This run uses the IHP SG13G2 PDK with a modified .lib file. The gates' delay, capacitance and power values were changed, so the results differ from those of the original IHP SG13G2. The other PDK files (.lef, .gds, wire RC) are unchanged.

===== config.mk =====
export PLATFORM = ihp-sg13g2
export DESIGN_NAME = key_debounce_pulse
export DESIGN_NICKNAME = d
export VERILOG_FILES = /design/src/rtl/key_pkg.sv /design/src/rtl/sync_2ff.sv /design/src/rtl/key_debounce_pulse.sv
export SDC_FILE = /design/constraint.sdc
export NUM_CORES = 1
export LEC_CHECK = 0
export BUFFER_PORTS_ARGS = -buffer_cell sg13g2_buf_2
export CELL_PAD_IN_SITES_DETAIL_PLACEMENT = 2
export CELL_PAD_IN_SITES_GLOBAL_PLACEMENT = 2
export CORE_UTILIZATION = 45
export CTS_CLUSTER_SIZE = 6
export DETAILED_ROUTE_END_ITERATION = 12
export GPL_TIMING_DRIVEN = 0
export LIB_FILES = /design/modified/sg13g2_stdcell_typ_1p20V_25C.lib
export PLACE_DENSITY_LB_ADDON = 0.3
export RECOVER_POWER = 100
export SLEW_MARGIN = 20
export SYNTH_ARGS = -nofsm -noshare
export SYNTH_HDL_FRONTEND = slang
export SYNTH_SLANG_ARGS = --single-unit

===== constraint.sdc =====
create_clock -name clock -period 2.1 [get_ports clock]
set_input_delay 0.21 -clock clock [delete_from_list [all_inputs] [get_ports clock]]
set_output_delay 0.21 -clock clock [all_outputs]
set_load 0.05 [all_outputs]

===== src/rtl/key_pkg.sv =====
// key_pkg: shared state encoding and 50 MHz default timing for the KEY conditioning blocks.
package key_pkg;

    typedef enum logic [1:0] {
        IDLE         = 2'd0,
        PRESS_WAIT   = 2'd1,
        HELD         = 2'd2,
        RELEASE_WAIT = 2'd3
    } key_state_e;

    // Defaults for a 50 MHz board clock
    localparam int DEF_DEBOUNCE_CYCLES = 500000;    // 10 ms
    localparam int DEF_REPEAT_DELAY    = 25000000;  // 500 ms
    localparam int DEF_REPEAT_PERIOD   = 5000000;   // 100 ms
    localparam int DEF_CNT_W           = 25;

    // Longest window the shared timer ever has to measure
    function automatic int max3(input int a, input int b, input int c);
        int m;
        m = (a > b) ? a : b;
        return (m > c) ? m : c;
    endfunction

endpackage


===== src/rtl/sync_2ff.sv =====
// sync_2ff: two-flop synchroniser for asynchronous board inputs (KEY/SW), reset value selectable.
module sync_2ff #(
    parameter int           W         = 1,
    parameter logic [W-1:0] RESET_VAL = '1
) (
    input  logic         clock,
    input  logic         reset,
    input  logic [W-1:0] d,
    output logic [W-1:0] q
);

    logic [W-1:0] s1;

    // Metastability chain: d -> s1 -> q
    always_ff @(posedge clock) begin
        if (reset) begin
            s1 <= RESET_VAL;
            q  <= RESET_VAL;
        end else begin
            s1 <= d;
            q  <= s1;
        end
    end

endmodule


===== src/rtl/key_debounce_pulse.sv =====
// key_debounce_pulse: synchronise and debounce one active-low KEY, emit press/release strobes.
// Optional auto-repeat of press_pulse while held: define KEY_AUTOREPEAT_EN.
module key_debounce_pulse
    import key_pkg::*;
#(
    parameter int DEBOUNCE_CYCLES = DEF_DEBOUNCE_CYCLES,
    parameter int REPEAT_DELAY    = DEF_REPEAT_DELAY,
    parameter int REPEAT_PERIOD   = DEF_REPEAT_PERIOD,
    parameter int CNT_W           = DEF_CNT_W
) (
    input  logic clock,
    input  logic reset,
    input  logic key_n,
    output logic key_level,
    output logic press_pulse,
    output logic release_pulse
);

    localparam logic [CNT_W-1:0] DB_LAST = CNT_W'(DEBOUNCE_CYCLES - 1);
    // The timer never needs to count past its longest window, so it parks there instead of wrapping
    localparam logic [CNT_W-1:0] TIMER_CAP =
        CNT_W'(max3(DEBOUNCE_CYCLES, REPEAT_DELAY, REPEAT_PERIOD) - 1);

    logic             s2;
    key_state_e       state, state_nxt;
    logic [CNT_W-1:0] timer, timer_nxt, timer_inc;
    logic             level_nxt, press_nxt, release_nxt;

`ifdef KEY_AUTOREPEAT_EN
    localparam logic [CNT_W-1:0] RPT_DLY_LAST = CNT_W'(REPEAT_DELAY - 1);
    localparam logic [CNT_W-1:0] RPT_PER_LAST = CNT_W'(REPEAT_PERIOD - 1);
    // 0: waiting out the initial delay, 1: in the periodic phase
    logic rep, rep_nxt;
`endif

    sync_2ff #(
        .W         (1),
        .RESET_VAL (1'b1)
    ) u_sync (
        .clock (clock),
        .reset (reset),
        .d     (key_n),
        .q     (s2)
    );

    assign timer_inc = (timer >= TIMER_CAP) ? timer : timer + 1'b1;

    // State, timer and all outputs are registered; reset drops any pending strobe
    always_ff @(posedge clock) begin
        if (reset) begin
            state         <= IDLE;
            timer         <= '0;
            key_level     <= 1'b0;
            press_pulse   <= 1'b0;
            release_pulse <= 1'b0;
`ifdef KEY_AUTOREPEAT_EN
            rep           <= 1'b0;
`endif
        end else begin
            state         <= state_nxt;
            timer         <= timer_nxt;
            key_level     <= level_nxt;
            press_pulse   <= press_nxt;
            release_pulse <= release_nxt;
`ifdef KEY_AUTOREPEAT_EN
            rep           <= rep_nxt;
`endif
        end
    end

    // Next-state: a level change is accepted only after DEBOUNCE_CYCLES consecutive stable samples
    always_comb begin
        state_nxt   = state;
        timer_nxt   = timer;
        level_nxt   = key_level;
        press_nxt   = 1'b0;
        release_nxt = 1'b0;
`ifdef KEY_AUTOREPEAT_EN
        rep_nxt     = rep;
`endif
        case (state)
            IDLE: begin
                if (!s2) begin
                    state_nxt = PRESS_WAIT;
                    timer_nxt = '0;
                end
            end
            PRESS_WAIT: begin
                if (s2) begin
                    state_nxt = IDLE;
                end else if (timer == DB_LAST) begin
                    state_nxt = HELD;
                    level_nxt = 1'b1;
                    press_nxt = 1'b1;
                    timer_nxt = '0;
`ifdef KEY_AUTOREPEAT_EN
                    rep_nxt   = 1'b0;
`endif
                end else begin
                    timer_nxt = timer_inc;
                end
            end
            HELD: begin
                if (s2) begin
                    state_nxt = RELEASE_WAIT;
                    timer_nxt = '0;
                end
`ifdef KEY_AUTOREPEAT_EN
                else if (timer == (rep ? RPT_PER_LAST : RPT_DLY_LAST)) begin
                    press_nxt = 1'b1;
                    timer_nxt = '0;
                    rep_nxt   = 1'b1;
                end else begin
                    timer_nxt = timer_inc;
                end
`endif
            end
            RELEASE_WAIT: begin
                if (!s2) begin
                    // Glitch: back to HELD, repeat window starts over
                    state_nxt = HELD;
                    timer_nxt = '0;
`ifdef KEY_AUTOREPEAT_EN
                    rep_nxt   = 1'b0;
`endif
                end else if (timer == DB_LAST) begin
                    state_nxt   = IDLE;
                    level_nxt   = 1'b0;
                    release_nxt = 1'b1;
                end else begin
                    timer_nxt = timer_inc;
                end
            end
            default: state_nxt = IDLE;
        endcase
    end

endmodule


===== ihp-sg13g2_excerpts/config.mk =====
# Some lines of ihp-sg13g2/config.mk
# The design's config.mk overrides what is set with ?=.
export DONT_USE_CELLS += \
sg13g2_lgcp_1 \
sg13g2_sighold \
sg13g2_slgcp_1 \
sg13g2_dfrbp_2
export CORE_MARGIN ?= 17.5
export PLACE_DENSITY ?= 0.65
export MIN_ROUTING_LAYER    ?= Metal2
export MAX_ROUTING_LAYER    ?= Metal5

===== ihp-sg13g2_excerpts/tech.lef =====
# Some lines of ihp-sg13g2/lef/sg13g2_tech.lef
LAYER Metal2
  TYPE ROUTING ;
  DIRECTION VERTICAL ;
  PITCH 0.48 ;
  WIDTH 0.20 ;
END Metal2
LAYER Metal3
  TYPE ROUTING ;
  DIRECTION HORIZONTAL ;
  PITCH 0.42 ;
  WIDTH 0.20 ;
END Metal3
LAYER Metal4
  TYPE ROUTING ;
  DIRECTION VERTICAL ;
  PITCH 0.48 ;
  WIDTH 0.20 ;
END Metal4
LAYER Metal5
  TYPE ROUTING ;
  DIRECTION HORIZONTAL ;
  PITCH 0.42 ;
  WIDTH 0.20 ;
END Metal5
# Some lines of ihp-sg13g2/lef/sg13g2_stdcell.lef
SITE CoreSite
  CLASS CORE ;
  SIZE 0.48 BY 3.78 ;
END CoreSite

===== ihp-sg13g2_excerpts/setRC.tcl =====
# Some lines of ihp-sg13g2/setRC.tcl
# kohm/um and pF/um, for estimates until the routed wires are extracted.
set_layer_rc -layer Metal2 -resistance 2.53519E-03 -capacitance 1.69121E-04
set_layer_rc -layer Metal3 -resistance 1.54329E-03 -capacitance 1.82832E-04
set_layer_rc -layer Metal4 -resistance 6.31424E-04 -capacitance 1.66454E-04
set_layer_rc -layer Metal5 -resistance 6.84051E-04 -capacitance 8.57431E-05
set_wire_rc -signal -resistance 2.07259E-03 -capacitance 1.73072E-04
set_wire_rc -clock -resistance 2.48603E-03 -capacitance 1.44812E-04

===== ihp-sg13g2_excerpts/modified/cells.lib =====
/* modified .lib: these are not the original PDK's values */
/* An excerpt, not the whole library; the values are the modified ones that the flow read. Cells:
   for some kinds of gate, the type with the most total area after synthesis of run 1. Some cells of
   the worst setup path after synthesis of run 1 are included. Delay tables are given for some arcs
   of that path, cut to the rows and columns near its slews and loads. Where several tables fit an
   arc's edges, the slowest sets its delay; tables that set no delay on this path are left out.
   Further tables are examples, with their first few index points only. Everything else is left out.
   */
/* /design/modified/sg13g2_stdcell_typ_1p20V_25C.lib (modified) */
library (sg13g2_stdcell_typ_1p20V_25C) {
  delay_model : table_lookup;
  capacitive_load_unit (1,pf);
  leakage_power_unit : "1pW";
  time_unit : "1ns";
  voltage_unit : "1V";
  input_threshold_pct_fall : 50;
  input_threshold_pct_rise : 50;
  nom_voltage : 1.2;
  output_threshold_pct_fall : 50;
  output_threshold_pct_rise : 50;
  slew_lower_threshold_pct_fall : 20;
  slew_lower_threshold_pct_rise : 20;
  slew_upper_threshold_pct_fall : 80;
  slew_upper_threshold_pct_rise : 80;
  power_lut_template (POWER_7x7ds1) {
    variable_1 : input_transition_time;
    variable_2 : total_output_net_capacitance;
  }
  lu_table_template (TIMING_DELAY_7x7ds1) {
    variable_1 : input_net_transition;
    variable_2 : total_output_net_capacitance;
  }
  power_lut_template (passive_POWER_7x1ds1) {
    variable_1 : input_transition_time;
  }
  cell (sg13g2_a21oi_1) {
    area : 9.072;
    cell_leakage_power : 133.938;
    pin (Y) {
      direction : "output";
      function : "!((A1*A2)+B1)";
    }
    pin (A1) {
      direction : "input";
      capacitance : 0.00352629;
      rise_capacitance : 0.00349353;
      fall_capacitance : 0.00355905;
    }
    pin (A2) {
      direction : "input";
      capacitance : 0.0035679;
      rise_capacitance : 0.00362211;
      fall_capacitance : 0.0035137;
    }
    pin (B1) {
      direction : "input";
      capacitance : 0.0033676;
      rise_capacitance : 0.0034501;
      fall_capacitance : 0.00328511;
    }
  }
  cell (sg13g2_a221oi_1) {
    area : 14.5152;
    pin (Y) {
      direction : "output";
      function : "!((A1*A2)+(B1*B2)+C1)";
      timing () {
        related_pin : "B2";
        timing_sense : negative_unate;
        timing_type : combinational;
        when : "(A1 * !A2 * B1 * !C1)";
        cell_rise (TIMING_DELAY_7x7ds1) {
          index_1 ("0.0186, 0.0966");
          index_2 ("0.001, 0.0234");
          values ( \
            "0.110556, 0.316107", \
            "0.140355, 0.347718" \
          );
        }
      }
    }
    pin (A1) {
      direction : "input";
      capacitance : 0.00347086;
      rise_capacitance : 0.00344126;
      fall_capacitance : 0.00350046;
    }
    pin (A2) {
      direction : "input";
      capacitance : 0.00351289;
      rise_capacitance : 0.00356939;
      fall_capacitance : 0.0034564;
    }
    pin (B1) {
      direction : "input";
      capacitance : 0.0034217;
      rise_capacitance : 0.00341197;
      fall_capacitance : 0.00343143;
    }
    pin (B2) {
      direction : "input";
      capacitance : 0.00353409;
      rise_capacitance : 0.00360974;
      fall_capacitance : 0.00345845;
    }
    pin (C1) {
      direction : "input";
      capacitance : 0.0033414;
      rise_capacitance : 0.00343204;
      fall_capacitance : 0.00325076;
    }
  }
  cell (sg13g2_and2_1) {
    area : 9.072;
    cell_leakage_power : 277.972;
    pin (X) {
      direction : "output";
      function : "(A*B)";
      timing () {
        related_pin : "A";
        timing_sense : positive_unate;
        timing_type : combinational;
        cell_rise (TIMING_DELAY_7x7ds1) {
          index_1 ("0.0186, 0.0966, 0.174");
          index_2 ("0.001, 0.0234");
          values ( \
            "0.0510491, 0.104013", \
            "0.0758351, 0.129549", \
            "0.0921005, 0.14645" \
          );
        }
      }
    }
    pin (A) {
      direction : "input";
      capacitance : 0.00312735;
      rise_capacitance : 0.00312958;
      fall_capacitance : 0.00312511;
    }
    pin (B) {
      direction : "input";
      capacitance : 0.00311943;
      rise_capacitance : 0.00318508;
      fall_capacitance : 0.00305377;
    }
  }
  cell (sg13g2_buf_1) {
    area : 7.2576;
    cell_leakage_power : 114.73;
    pin (X) {
      direction : "output";
      function : "A";
    }
    pin (A) {
      direction : "input";
      capacitance : 0.00208232;
      rise_capacitance : 0.00210931;
      fall_capacitance : 0.00205533;
    }
  }
  cell (sg13g2_buf_8) {
    area : 23.5872;
    pin (X) {
      direction : "output";
      function : "A";
      timing () {
        related_pin : "A";
        timing_sense : positive_unate;
        timing_type : combinational;
        cell_fall (TIMING_DELAY_7x7ds1) {
          index_1 ("0.0186, 0.0966, 0.174");
          index_2 ("0.001, 0.1872");
          values ( \
            "0.0460198, 0.0938663", \
            "0.0731445, 0.121874", \
            "0.091204, 0.141513" \
          );
        }
      }
    }
    pin (A) {
      direction : "input";
      capacitance : 0.00788052;
      rise_capacitance : 0.00801214;
      fall_capacitance : 0.0077489;
    }
  }
  cell (sg13g2_dfrbpq_1) {
    area : 48.9888;
    cell_leakage_power : 484.99;
    pin (Q) {
      direction : "output";
      function : "IQ";
      timing () {
        related_pin : "CLK";
        timing_sense : non_unate;
        timing_type : rising_edge;
        cell_fall (TIMING_DELAY_7x7ds1) {
          index_1 ("0.0186, 0.0966");
          index_2 ("0.001, 0.0234");
          values ( \
            "0.149656, 0.202844", \
            "0.186137, 0.239447" \
          );
        }
      }
    }
    pin (CLK) {
      direction : "input";
      capacitance : 0.00271429;
      rise_capacitance : 0.00290996;
      fall_capacitance : 0.002486;
      internal_power () {
        rise_power (passive_POWER_7x1ds1) {
          index_1 ("0.0186, 0.0966");
          values ( \
            "0.0140294, 0.0135388" \
          );
        }
      }
    }
    pin (D) {
      direction : "input";
      capacitance : 0.00139123;
      rise_capacitance : 0.00138134;
      fall_capacitance : 0.00140113;
    }
    pin (RESET_B) {
      direction : "input";
      capacitance : 0.00498493;
      rise_capacitance : 0.00499466;
      fall_capacitance : 0.00497681;
    }
    ff (IQ,IQN) {
      clear : "RESET_B'";
      clocked_on : "CLK";
      next_state : "D";
    }
  }
  cell (sg13g2_inv_1) {
    area : 5.4432;
    cell_leakage_power : 80.0141;
    pin (Y) {
      direction : "output";
      function : "!(A)";
      timing () {
        related_pin : "A";
        timing_sense : negative_unate;
        timing_type : combinational;
        cell_rise (TIMING_DELAY_7x7ds1) {
          index_1 ("0.0186, 0.0966");
          index_2 ("0.001, 0.0234");
          values ( \
            "0.0129558, 0.053485", \
            "0.025095, 0.0802488" \
          );
        }
      }
    }
    pin (A) {
      direction : "input";
      capacitance : 0.00324022;
      rise_capacitance : 0.0032987;
      fall_capacitance : 0.00318175;
    }
  }
  cell (sg13g2_mux2_1) {
    area : 18.144;
    cell_leakage_power : 243.876;
    pin (X) {
      direction : "output";
      function : "(!S*A0)+(S*A1)";
      timing () {
        related_pin : "A0";
        timing_sense : positive_unate;
        timing_type : combinational;
        cell_rise (TIMING_DELAY_7x7ds1) {
          index_1 ("0.0186, 0.0966");
          index_2 ("0.001, 0.0234");
          values ( \
            "0.0482127, 0.0913093", \
            "0.0698852, 0.113185" \
          );
        }
      }
      internal_power () {
        related_pin : "S";
        rise_power (POWER_7x7ds1) {
          index_1 ("0.0186, 0.0966");
          index_2 ("0.001, 0.0234");
          values ( \
            "0.0143413, 0.0149426", \
            "0.014197, 0.0147678" \
          );
        }
      }
    }
    pin (A0) {
      direction : "input";
      capacitance : 0.00250249;
      rise_capacitance : 0.00254071;
      fall_capacitance : 0.00246427;
    }
    pin (A1) {
      direction : "input";
      capacitance : 0.00259615;
      rise_capacitance : 0.00263421;
      fall_capacitance : 0.00255809;
    }
    pin (S) {
      direction : "input";
      capacitance : 0.00454528;
      rise_capacitance : 0.00458693;
      fall_capacitance : 0.00450363;
    }
  }
  cell (sg13g2_nand2b_1) {
    area : 9.072;
    pin (Y) {
      direction : "output";
      function : "!(!A_N*B)";
      timing () {
        related_pin : "A_N";
        timing_sense : positive_unate;
        timing_type : combinational;
        cell_rise (TIMING_DELAY_7x7ds1) {
          index_1 ("0.0966, 0.174, 0.3294");
          index_2 ("0.001, 0.0234");
          values ( \
            "0.0640808, 0.113614", \
            "0.0798563, 0.129842", \
            "0.102085, 0.153751" \
          );
        }
      }
    }
    pin (A_N) {
      direction : "input";
      capacitance : 0.00206281;
      rise_capacitance : 0.00209033;
      fall_capacitance : 0.00203528;
    }
    pin (B) {
      direction : "input";
      capacitance : 0.00278334;
      rise_capacitance : 0.00289221;
      fall_capacitance : 0.00267448;
    }
  }
  cell (sg13g2_nand4_1) {
    area : 10.8864;
    cell_leakage_power : 92.4875;
    pin (Y) {
      direction : "output";
      function : "!(A*B*C*D)";
      internal_power () {
        related_pin : "D";
        rise_power (POWER_7x7ds1) {
          index_1 ("0.0186, 0.0966");
          index_2 ("0.001, 0.0234, 0.039");
          values ( \
            "0.00416667, 0.00409974, 0.00409496", \
            "0.0038057, 0.00395122, 0.00386018" \
          );
        }
      }
    }
    pin (A) {
      direction : "input";
      capacitance : 0.00264135;
      rise_capacitance : 0.00267027;
      fall_capacitance : 0.00261241;
    }
    pin (B) {
      direction : "input";
      capacitance : 0.00276951;
      rise_capacitance : 0.00285842;
      fall_capacitance : 0.00268059;
    }
    pin (C) {
      direction : "input";
      capacitance : 0.00278674;
      rise_capacitance : 0.00288735;
      fall_capacitance : 0.00268614;
    }
    pin (D) {
      direction : "input";
      capacitance : 0.00275939;
      rise_capacitance : 0.00287157;
      fall_capacitance : 0.00264723;
    }
  }
  cell (sg13g2_nor2_1) {
    area : 7.2576;
    cell_leakage_power : 84.582;
    pin (Y) {
      direction : "output";
      function : "!(A+B)";
    }
    pin (A) {
      direction : "input";
      capacitance : 0.00386166;
      rise_capacitance : 0.00382547;
      fall_capacitance : 0.00389786;
    }
    pin (B) {
      direction : "input";
      capacitance : 0.00370721;
      rise_capacitance : 0.00380082;
      fall_capacitance : 0.00361358;
    }
  }
  cell (sg13g2_nor4_2) {
    area : 21.7728;
    pin (Y) {
      direction : "output";
      function : "!(A+B+C+D)";
      timing () {
        related_pin : "A";
        timing_sense : negative_unate;
        timing_type : combinational;
        cell_rise (TIMING_DELAY_7x7ds1) {
          index_1 ("0.0186, 0.0966");
          index_2 ("0.001, 0.0468, 0.078");
          values ( \
            "0.0745067, 0.258696, 0.382231", \
            "0.0915622, 0.27612, 0.400099" \
          );
        }
      }
    }
    pin (A) {
      direction : "input";
      capacitance : 0.00731378;
      rise_capacitance : 0.00722928;
      fall_capacitance : 0.00739826;
    }
    pin (B) {
      direction : "input";
      capacitance : 0.00726079;
      rise_capacitance : 0.00723876;
      fall_capacitance : 0.00728281;
    }
    pin (C) {
      direction : "input";
      capacitance : 0.00720352;
      rise_capacitance : 0.00723919;
      fall_capacitance : 0.00716784;
    }
    pin (D) {
      direction : "input";
      capacitance : 0.00702814;
      rise_capacitance : 0.00726272;
      fall_capacitance : 0.00679356;
    }
  }
  cell (sg13g2_o21ai_1) {
    area : 9.072;
    cell_leakage_power : 145.636;
    pin (Y) {
      direction : "output";
      function : "!((A1+A2)*B1)";
      timing () {
        related_pin : "A1";
        timing_sense : negative_unate;
        timing_type : combinational;
        cell_rise (TIMING_DELAY_7x7ds1) {
          index_1 ("0.0186, 0.0966");
          index_2 ("0.001, 0.0234");
          values ( \
            "0.0541416, 0.181138", \
            "0.0772321, 0.207386" \
          );
        }
      }
    }
    pin (A1) {
      direction : "input";
      capacitance : 0.00343898;
      rise_capacitance : 0.00353346;
      fall_capacitance : 0.0033445;
    }
    pin (A2) {
      direction : "input";
      capacitance : 0.00340741;
      rise_capacitance : 0.00359809;
      fall_capacitance : 0.00321673;
    }
    pin (B1) {
      direction : "input";
      capacitance : 0.00327382;
      rise_capacitance : 0.00336561;
      fall_capacitance : 0.00318203;
    }
  }
  cell (sg13g2_or2_1) {
    area : 9.072;
    cell_leakage_power : 241.28;
    pin (X) {
      direction : "output";
      function : "(A+B)";
    }
    pin (A) {
      direction : "input";
      capacitance : 0.00320937;
      rise_capacitance : 0.00319709;
      fall_capacitance : 0.00322165;
    }
    pin (B) {
      direction : "input";
      capacitance : 0.00298626;
      rise_capacitance : 0.00305365;
      fall_capacitance : 0.00291885;
    }
  }
  cell (sg13g2_or4_1) {
    area : 14.5152;
    pin (X) {
      direction : "output";
      function : "(A+B+C+D)";
      timing () {
        related_pin : "A";
        timing_sense : positive_unate;
        timing_type : combinational;
        cell_fall (TIMING_DELAY_7x7ds1) {
          index_1 ("0.0186, 0.0966, 0.174");
          index_2 ("0.001, 0.0234");
          values ( \
            "0.108068, 0.158509", \
            "0.123256, 0.173684", \
            "0.134211, 0.185003" \
          );
        }
      }
    }
    pin (A) {
      direction : "input";
      capacitance : 0.00336421;
      rise_capacitance : 0.00338133;
      fall_capacitance : 0.00334708;
    }
    pin (B) {
      direction : "input";
      capacitance : 0.0032463;
      rise_capacitance : 0.00329193;
      fall_capacitance : 0.00320068;
    }
    pin (C) {
      direction : "input";
      capacitance : 0.00320371;
      rise_capacitance : 0.00326998;
      fall_capacitance : 0.00313745;
    }
    pin (D) {
      direction : "input";
      capacitance : 0.00309698;
      rise_capacitance : 0.00323254;
      fall_capacitance : 0.00296141;
    }
  }
  cell (sg13g2_tiehi) {
    area : 7.2576;
    cell_leakage_power : 91.7444;
    pin (L_HI) {
      direction : "output";
      function : "1";
    }
  }
}

Results with the modified .lib:
# Use of the excerpt's cells after synthesis of run 1
# synth_cells_by_type
lib_cell	n	area_um2
dfrbpq_1	32	1567.6
mux2_1	17	308.4
nand4_1	22	239.5
nor2_1	23	166.9
and2_1	17	154.2
a21oi_1	9	81.6
inv_1	14	76.2
buf_1	10	72.6
a221oi_1	4	58.1
buf_8	2	47.2
nand2b_1	5	45.4
or2_1	5	45.4
nor4_2	2	43.5
or4_1	3	43.5
o21ai_1	4	36.3
tiehi	1	7.3
types not in the excerpt (15)	77	791.0
total	247	3784.8

# Worst setup path after synthesis of run 1, arc by arc
# No wires, ideal clock.
# synth_launch
kind	register to register
launch_clk_at_ns	0.0000
# synth_arcs
lib_cell	arc	edge_in_out	input_transition_ns	load_pF	cell_delay_ns	t_out_ns
dfrbpq_1	CLK to Q	rise to fall	0.0000	0.0078	0.1570	0.1570
buf_8	A to X	fall to fall	0.0328	0.0284	0.0580	0.2150
nor4_2	A to Y	fall to rise	0.0194	0.0029	0.0823	0.2973
nand4_1	C to Y	rise to fall	0.0619	0.0105	0.1276	0.4249
or4_1	A to X	fall to fall	0.1170	0.0161	0.1602	0.5851
a21o_1	A2 to X	fall to fall	0.0487	0.0033	0.1227	0.7078
buf_4	A to X	fall to fall	0.0300	0.0222	0.0603	0.7681
buf_8	A to X	fall to fall	0.0235	0.0299	0.0552	0.8233
a221oi_1	B2 to Y	fall to rise	0.0196	0.0021	0.1210	0.9442
nand2b_1	A_N to Y	rise to rise	0.0992	0.0014	0.0654	1.0097
# synth_capture
arrival_ns	1.0097
required_ns	1.9874
slack_ns	0.9778

Results with the modified .lib:
==> impl_metrics.yaml, run 1 <==
die:
  tapCellCount: 0
  start_util_pct: 47.7
  rows: 23
  die_w_um: 127
  pin_count: 6
  chipHeight_um: 127
  dieArea_um2: 16100
  coreArea_um2: 7930
sta:
  hold_viol_final: 0
  slew_headroom_pct: 83.5
  fmax_ghz: 0.597
  setup_ws_ns: 0.424
  fanout_violations: 0
  setup_viol: 0
  period_share_pct: 79.8
  maxSlewViolCount: 0
  fin_tns_setup_ns: 0
  rsz0062_at_grt: "false"
  clock_skew_ns: 0.00779
  tightest_slew_ns: 0.413
  min_period_ns: 1.68
place:
  gp_congestion: 0.436
  numPortBuffers: 4
  place_ws_ns: 0.606
  hpwlAfterDp_um: 6810
  dpl.cell_count: 289
  placed_cell_area_um2: 4100
detailed_routing:
  wire_per_inst_um: 29.6
  vias_per_cell: 6.57
  vias: 1958
  drt_wl_total_um: 8820
  drtIter0Drc: 181
  drtPass1Iterations: 4
  drc: 0
  final_antenna_net_count: 0
global_route:
  antenna_found_initial: 0
  grt_pass1_vias: 2129
  grt_max_degree: 9
  track_usage_pct: 8.35
  grt_pass1_wl_um: 14600
  grt_overflow: 0
finish:
  insertedDiodeCount: 0
  instances_no_fill: 298
  final_area_um2: 4170
  drive_gt1_share_pct: 4.36
  final_nets: 303
  area.growth.synth_to_final_pct: 10.1
  post-route-util_pct: 52.6
power:
  clock_power_share_pct: 21.2
  combPwrFrac_pct: 4.0
  p_seq_share_pct: 74.9
  p_leak_uw: 0.356
  internal_power_uw: 1210
  swShare_pct: 13.9
  powerDensity_nw_per_um2: 338
  vdd.ir_drop.worst_v: 0.00188
  power.switching_uw: 195
clock_tree:
  post-cts-setup-buffer-count: 0
  root_buffer: "buf_4"
  clkLatencyLatePin_ns: 0.16
  path_clk_slew_ns: 0.03
  cts_made_buffers: 9
  cts_sinks: 32
  cts_hold_buf: 0
  post_cts_resized: 0
  tritoncts: "built"
  h-tree-depth: 3
  clockBufferDepth: 2
synthesis:
  synth_area_per_cell_um2: 15.3
  synth-seq-cells: 32
  seq_area_frac_synth_pct: 41.4
  synthFlopType: "dfrbpq_1"
  synth.distinct_cells: 31
  yosys_warnings: 1
  netlist_area_um2: 3780
  syn_inst: 247
min_path:
  min_path_type: "primary input to flip-flop"
critical_path:
  critical_path_class: "flip-flop to flip-flop"
  crit_fanout: 8
  worstPathRequired_ns: 2.14
  cp-end-kind: "flip-flop"
  crit_arrival_ns: 1.72
  startpoint_type: "flip-flop"
outcome:
  outcome: "complete, no violations"
run:
  drv_cap: 0
## synthesized netlist by cell type, types with 6 or more instances
| cell type | n | area (um^2) |
|---|---|---|
| buf_1 | 10 | 72.6 |
| inv_1 | 14 | 76.2 |
| nand3_1 | 18 | 163 |
| nor2_1 | 23 | 167 |
| dfrbpq_1 | 32 | 1570 |
| and2_1 | 17 | 154 |
| nor4_1 | 11 | 120 |
| nand2_1 | 10 | 72.6 |
| nand4_1 | 22 | 240 |
| nor3_1 | 10 | 90.7 |
| nor2b_1 | 6 | 54.4 |
| mux2_1 | 17 | 308 |
| a21oi_1 | 9 | 81.6 |
## routing by layer
metal	wire length, um	track usage [%]
Metal2	5130	23.4
Metal4	240	0
Metal5	44	0
Metal3	3410	11.5
## power groups by stage
stage / sequential [uW] / combinational [uW] / clock [uW]
finish: 1050 / 55.7 / 298
global route: 1050 / 63.2 / 334
CTS: 1050 / 57.3 / 304
detailed placement: 1060 / 57.0 / 0
global placement: 1060 / 51.4 / 0
floorplan: 1060 / 36.5 / 0
## layout make-up
type | count | area, um^2
buffer | 15 | 132
clock buffer | 9 | 131
fill | 533 | 3760
inverter | 14 | 76.2
multi-input combinational | 185 | 1950
sequential | 32 | 1570
tie | 32 | 232
timing repair buffer | 11 | 81.6
## logic make-up (layout without fill, tap and decap cells)
kind of cell | Yosys count | count (layout) | synth area share, %
other | 1 | 32 | 0.192
buffers and inverters | 29 | 49 | 6.18
flip-flops | 32 | 32 | 41.4
multiplexers | 17 | 17 | 8.15
AO/OA/AOI/OAI | 25 | 25 | 7.38
AND/OR/NAND/NOR | 143 | 143 | 36.7
## worst paths after layout
check                                         endpoint  depth (start not counted)  slack, ns             startpoint
worst max-delay path            timer[13]$_SDFFE_PP0P_                          9       0.42  timer[6]$_SDFFE_PP0P_
worst min-delay path              u_sync.s1$_SDFF_PP1_                          2       0.18                  key_n
worst max register to register  timer[13]$_SDFFE_PP0P_                          9       0.42  timer[6]$_SDFFE_PP0P_
worst min register to register     u_sync.q$_SDFF_PP1_                          1       0.25   u_sync.s1$_SDFF_PP1_
## cell usage in the layout, fill, tap and decap left out, drive strengths merged
cell type,Yosys,routed
nand3,18,18
or2,5,5
or4,3,3
a21o,5,5
a22oi,1,1
and4,3,3
nand2,10,10
buf,15,35
nor3,11,11
o21ai,4,4
tiehi,1,32
nand3b,2,2
or3,2,2
dfrbpq,32,32
nor4,13,13
nor2b,6,6
and3,3,3
a221oi,4,4
and2,17,17
a21oi,11,11
nand4,22,22
nor2,23,23
mux2,17,17
inv,14,14
nand2b,5,5
## critical path: stages, from the launching register on
cell and delay, ns:
dfrbpq_1 0.23, nor4_1 0.24, nand4_1 0.20, or4_1 0.15, a21o_1 0.13, buf_1 0.10, buf_1 0.11, buf_1 0.13
a221oi_1 0.19, nand2b_1 0.08
## state kept, by name (all words and copies together), names as in the netlist
name / flops
press_pulse: 1
timer: 25
u_sync.s1: 1
state: 2
u_sync.q: 1
key_level: 1
release_pulse: 1
## through the flow
stage	hold slack, ns	power, uW
after floorplan	0.232	1100
after global placement	0.238	1110
after detailed placement	0.240	1120
after CTS	0.178	1420
after global routing	0.167	1450
final	0.181	1410
(Power assumes the default switching activity.)
==> run 2, diff against run 1 <==
ABC_AREA = 1   (was default)
CORE_UTILIZATION = 39   (was 45)
clock period = 1.7 ns   (was 2.1 ns; I/O delays follow)
Results with the modified .lib:
==> impl_metrics.yaml, run 2 <==
critical_path:
  critical_path_class: "flip-flop to flip-flop"
  crit_family: "simple AND/OR/NAND/NOR gates"
  cpMostUsedCell: "nand2_1"
  cp-end-kind: "flip-flop"
  startpoint_type: "flip-flop"
  critical-path-max-stage-delay_ns: 0.22
  worstPathCellList: "nand2_1 -> nor2_1 -> nand2_1 -> nor2_1 -> nand3_1 -> nand2_1 -> inv_1 -> a21oi_1 -> inv_1 -> nor3_1"
  critPathSlowestCell: "dfrbpq_1"
  crit_fanout: 5
  cp_num_buf_inv: 2
  worstPathRequired_ns: 1.73
  crit_arrival_ns: 1.33
synthesis:
  synthTopCellsByArea: "dfrbpq_1 (49%), nor2_1 (12%), nand2_1 (6.5%), inv_1 (5.9%), nor3_1 (5.4%)"
  netlist_area_um2: 3220
  synthFlopType: "dfrbpq_1"
  synth.distinct_cells: 24
  synth_top_area_share_pct: 48.8
  yosysMostFrequentCell: "nor2_1"
  synth-seq-cells: 32
  seq_area_frac_synth_pct: 48.8
  syn_inst: 234
  yosys.area.top_type: "dfrbpq_1"
  synthTopCellsByCount: "nor2_1 (53), inv_1 (35), dfrbpq_1 (32)"
  yosys_warnings: 1
  synth_area_per_cell_um2: 13.7
clock_tree:
  clkLatencyLatePin_ns: 0.16
  clockBufferDepth: 2
  path_clk_slew_ns: 0.03
  post_cts_resized: 0
  tritoncts: "built"
  root_buffer: "buf_4"
  cts_hold_buf: 0
  cts_sinks: 32
  h-tree-depth: 3
  post-cts-setup-buffer-count: 0
  cts_made_buffers: 9
finish:
  largest_register: "timer"
  final_area_um2: 3580
  drive_gt1_share_pct: 7.50
  instances_no_fill: 280
  area.growth.synth_to_final_pct: 11.3
  insertedDiodeCount: 0
  final_common_cell: "nor2_1"
  largest_reg_flops: 25
  final_cell_mix: "nor2_1 (54), inv_1 (35), nand2_1 (34), dfrbpq_1 (32), tiehi (32)"
  top_regs: "timer: 25 flops, state: 2 flops"
  final_nets: 285
sta:
  hold_viol_final: 0
  clock_skew_ns: 0.00518
  rsz0062_at_grt: "false"
  maxSlewViolCount: 0
  setup_viol: 0
  tightest_slew_ns: 0.234
  slew_headroom_pct: 90.7
  min_period_ns: 1.30
  period_share_pct: 76.3
  fanout_violations: 0
  fmax_ghz: 0.771
  fin_tns_setup_ns: 0
detailed_routing:
  vias: 1441
  drc: 0
  final_antenna_net_count: 0
  drtIter0Drc: 49
  wire_per_inst_um: 21.3
  drt_wl_total_um: 5980
  vias_per_cell: 5.15
  drtPass1Iterations: 4
place:
  numPortBuffers: 5
  gp_congestion: 0.436
  placed_cell_area_um2: 3490
  hpwlAfterDp_um: 4790
  dpl.cell_count: 271
die:
  dieArea_um2: 15800
  coreArea_um2: 7850
  chipHeight_um: 126
  pin_count: 6
  rows: 23
  tapCellCount: 0
  start_util_pct: 41.0
  die_w_um: 126
global_route:
  track_usage_pct: 5.96
  grt_pass1_vias: 1676
  antenna_found_initial: 0
  grt_max_degree: 9
  grt_overflow: 0
  grt_pass1_wl_um: 10300
min_path:
  min_path_type: "primary input to flip-flop"
power:
  powerDensity_nw_per_um2: 495
  vdd.ir_drop.worst_v: 0.00613
  p_leak_uw: 0.396
outcome:
  outcome: "complete, no violations"
run:
  drv_cap: 0
-- run 2: routing by layer --
layer / wire [um] / track usage, % / part of all wire, %
Metal5: 0 / 0 / 0
Metal3: 2530 / 8.84 / 42
Metal4: 54 / 0 / 0.90
Metal2: 3390 / 15.9 / 57
-- run 2: path summary, 6_finish.rpt --
kind / from / endpoint / slack [ns] / cells past startpoint
setup / recovery: timer[8]$_SDFFE_PP0P_ / timer[15]$_SDFFE_PP0P_ / 0.40 / 10
hold / removal: key_n / u_sync.s1$_SDFF_PP1_ / 0.14 / 2
setup reg to reg: timer[8]$_SDFFE_PP0P_ / timer[15]$_SDFFE_PP0P_ / 0.40 / 10
hold reg to reg: u_sync.s1$_SDFF_PP1_ / u_sync.q$_SDFF_PP1_ / 0.24 / 1
-- run 2: stage by stage --
step	power, uW	util, %	hold slack (ns)	worst slack, ns
3_3_place_gp	1420	44.4	0.231	0.543
4_1_cts	1790	46.2	0.134	0.487
6_report	1770	45.6	0.141	0.403
2_1_floorplan	1400	-	0.217	0.742
3_5_place_dp	1420	44.5	0.237	0.507
5_1_grt	1830	45.6	0.131	0.219
-- run 2: where the power goes --
| part | internal (uW) | switching (uW) | total (uW) |
|---|---|---|---|
| Combinational | 24.4 | 67.5 | 91.9 |
| Clock | 180 | 181 | 362 |
| Sequential | 1310 | 5.33 | 1320 |
| Total | 1520 | 254 | 1770 |
-- run 2: final cells by class --
| cell class | count | area, um^2 |
|---|---|---|
| sequential | 32 | 1570 |
| tie | 32 | 232 |
| timing repair buffer | 6 | 45.4 |
| multi-input combinational | 163 | 1390 |
| fill | 562 | 4270 |
| inverter | 37 | 205 |
| clock buffer | 9 | 131 |
| buffer | 1 | 7.26 |
-- run 2: cells by family after synthesis --
logic type	count (synthesis)	share of synthesized area [%]
simple gates	152	40.8
compound gates	11	3.61
flops	32	48.8
buf+inv	38	6.60
other cells	1	0.226
==> run 3, diff against run 2 <==
CORE_UTILIZATION = 35   (was 39)
clock period = 1.05 ns   (was 1.7 ns; I/O delays follow)
Results with the modified .lib:
==> impl_metrics.yaml, run 3 (synthesized netlist as in run 2, its figures left out) <==
outcome:
  outcome: "complete, but fails checks"
  violations: "setup timing"
critical_path:
  worstPathRequired_ns: 1.09
  worstPathCellList: "buf_1 -> buf_1 -> buf_1 -> buf_1 -> buf_1 -> buf_1 -> buf_1 -> buf_1 -> buf_1 -> buf_1 -> buf_1 -> buf_1 -> buf_1 -> buf_1 -> nand2b_1 -> nand2_1 -> nor2_1"
  critical_path_class: "flip-flop to flip-flop"
  critPathSlowestCell: "dfrbpq_2"
  cp_num_buf_inv: 14
  cpMostUsedCell: "buf_1"
  cp-end-kind: "flip-flop"
  crit_fanout: 4
  crit_family: "buffers and inverters"
  critical-path-max-stage-delay_ns: 0.20
  rrSetupSlack_ns: -0.08
  startpoint_type: "flip-flop"
  crit_arrival_ns: 1.17
sta:
  slew_headroom_pct: 93.6
  setup_viol: 18
  maxSlewViolCount: 0
  holdWs_ns: 0.0729
  period_share_pct: 107
  setup_ws_ns: -0.0772
  fanout_violations: 0
  rsz0062_at_grt: "true"
  clock_skew_ns: 0.00538
  fmax_ghz: 0.887
  tightest_slew_ns: 0.159
  min_period_ns: 1.13
  hold_viol_final: 0
place:
  dpl.cell_count: 271
  gp_congestion: 0.442
  numPortBuffers: 5
  placed_cell_area_um2: 3490
  hpwlAfterDp_um: 4710
die:
  die_w_um: 131
  chipHeight_um: 131
  dieArea_um2: 17100
  pin_count: 6
  tapCellCount: 0
  coreArea_um2: 8670
  start_util_pct: 37.1
  rows: 24
clock_tree:
  root_buffer: "buf_4"
  cts_sinks: 32
  cts_hold_buf: 0
  clkLatencyLatePin_ns: 0.16
  path_clk_slew_ns: 0.03
  cts_made_buffers: 9
  tritoncts: "built"
  clockBufferDepth: 2
  h-tree-depth: 3
power:
  powerDensity_nw_per_um2: 669
  vdd.ir_drop.worst_v: 0.00729
  power_uw: 3010
  p_leak_uw: 0.399
finish:
  final_nets: 363
  largest_register: "timer"
  post-route-util_pct: 51.9
  final_common_cell: "buf_1"
  insertedDiodeCount: 0
  final_area_um2: 4500
  instances_no_fill: 358
  final_cell_mix: "buf_1 (66), nor2_1 (40), tiehi (32), inv_1 (24), dfrbpq_2 (21)"
  largest_reg_flops: 25
  top_regs: "timer: 25 flops, state: 2 flops"
  area.growth.synth_to_final_pct: 40.0
  drive_gt1_share_pct: 33.8
detailed_routing:
  vias_per_cell: 5.54
  drtPass1Iterations: 4
  wire_per_inst_um: 27.4
  vias: 1985
  drtIter0Drc: 141
  final_antenna_net_count: 0
  drc: 0
  drt_wl_total_um: 9810
global_route:
  grtUsagemetal2_pct: 15.1
  grt_overflow: 0
  metal3_usage_pct: 8.60
  grt_max_degree: 9
  grt-busiest-layer: "Metal2"
  antenna_found_initial: 0
  grt_util_metal4_pct: 0
  grt_pass1_vias: 1739
  track_usage_pct: 5.72
  grt_pass1_wl_um: 10800
run:
  drv_cap: 0
min_path:
  min_path_type: "primary input to flip-flop"
run 3: changes by cell type in the layout (fill, tap and decap cells not counted), moves of 11 or more:
cell / before / now
buf_1: 6 / 66
nor3_1: 20 / 9
nor2_1: 54 / 40
dfrbpq_1: 32 / 11
buf_2: 1 / 14
nor2_2: 1 / 15
nand2_1: 34 / 17
nand2_2: 1 / 18
nor3_2: 5 / 16
inv_1: 35 / 24
inv_2: 2 / 13
dfrbpq_2: 0 / 21
run 3: what timing repair did:
| action | 4_1_cts | 5_1_grt |
|---|---|---|
| setup buffers | 21 | 58 |
| resized for setup | 35 | 48 |
| setup endpoints to repair | 23 | 25 |
| pin swaps | 8 | 24 |
run 3: final cells by class:
type | count | area [um^2]
plain buffers | 1 | 9.07
clock buffers | 9 | 131
fillers | 592 | 4160
inverters | 37 | 225
multi-input cells | 163 | 1610
flip-flops and latches | 32 | 1610
tie cells | 32 | 232
repair buffers | 84 | 688
run 3: stage by stage:
step / setup WS [ns] / TNS, ns
floorplan: 0.0919 / 0
global placement: -0.124 / -1.31
detailed placement: -0.200 / -2.33
CTS: -0.000168 / -0.000168
global route: -0.141 / -2.51
finish: -0.0772 / -0.566
run 3: final timing paths:
check | start | cells past startpoint | to
max | timer[9]$_SDFFE_PP0P_ | 17 | timer[9]$_SDFFE_PP0P_
min | key_n | 2 | u_sync.s1$_SDFF_PP1_
max reg2reg | timer[9]$_SDFFE_PP0P_ | 17 | timer[9]$_SDFFE_PP0P_
min reg2reg | u_sync.s1$_SDFF_PP1_ | 1 | u_sync.q$_SDFF_PP1_
run 3: routing by layer:
| metal | wire length (um) | part of all wire (%) |
|---|---|---|
| Metal4 | 303 | 3.1 |
| Metal2 | 5660 | 58 |
| Metal3 | 3830 | 39 |
| Metal5 | 21 | 0.21 |
run 3: power by group:
group          switching [uW]  total [uW]  internal, uW
Combinational             164         256          91.3
Sequential               11.8        2140          2130
Clock                     323         616           293
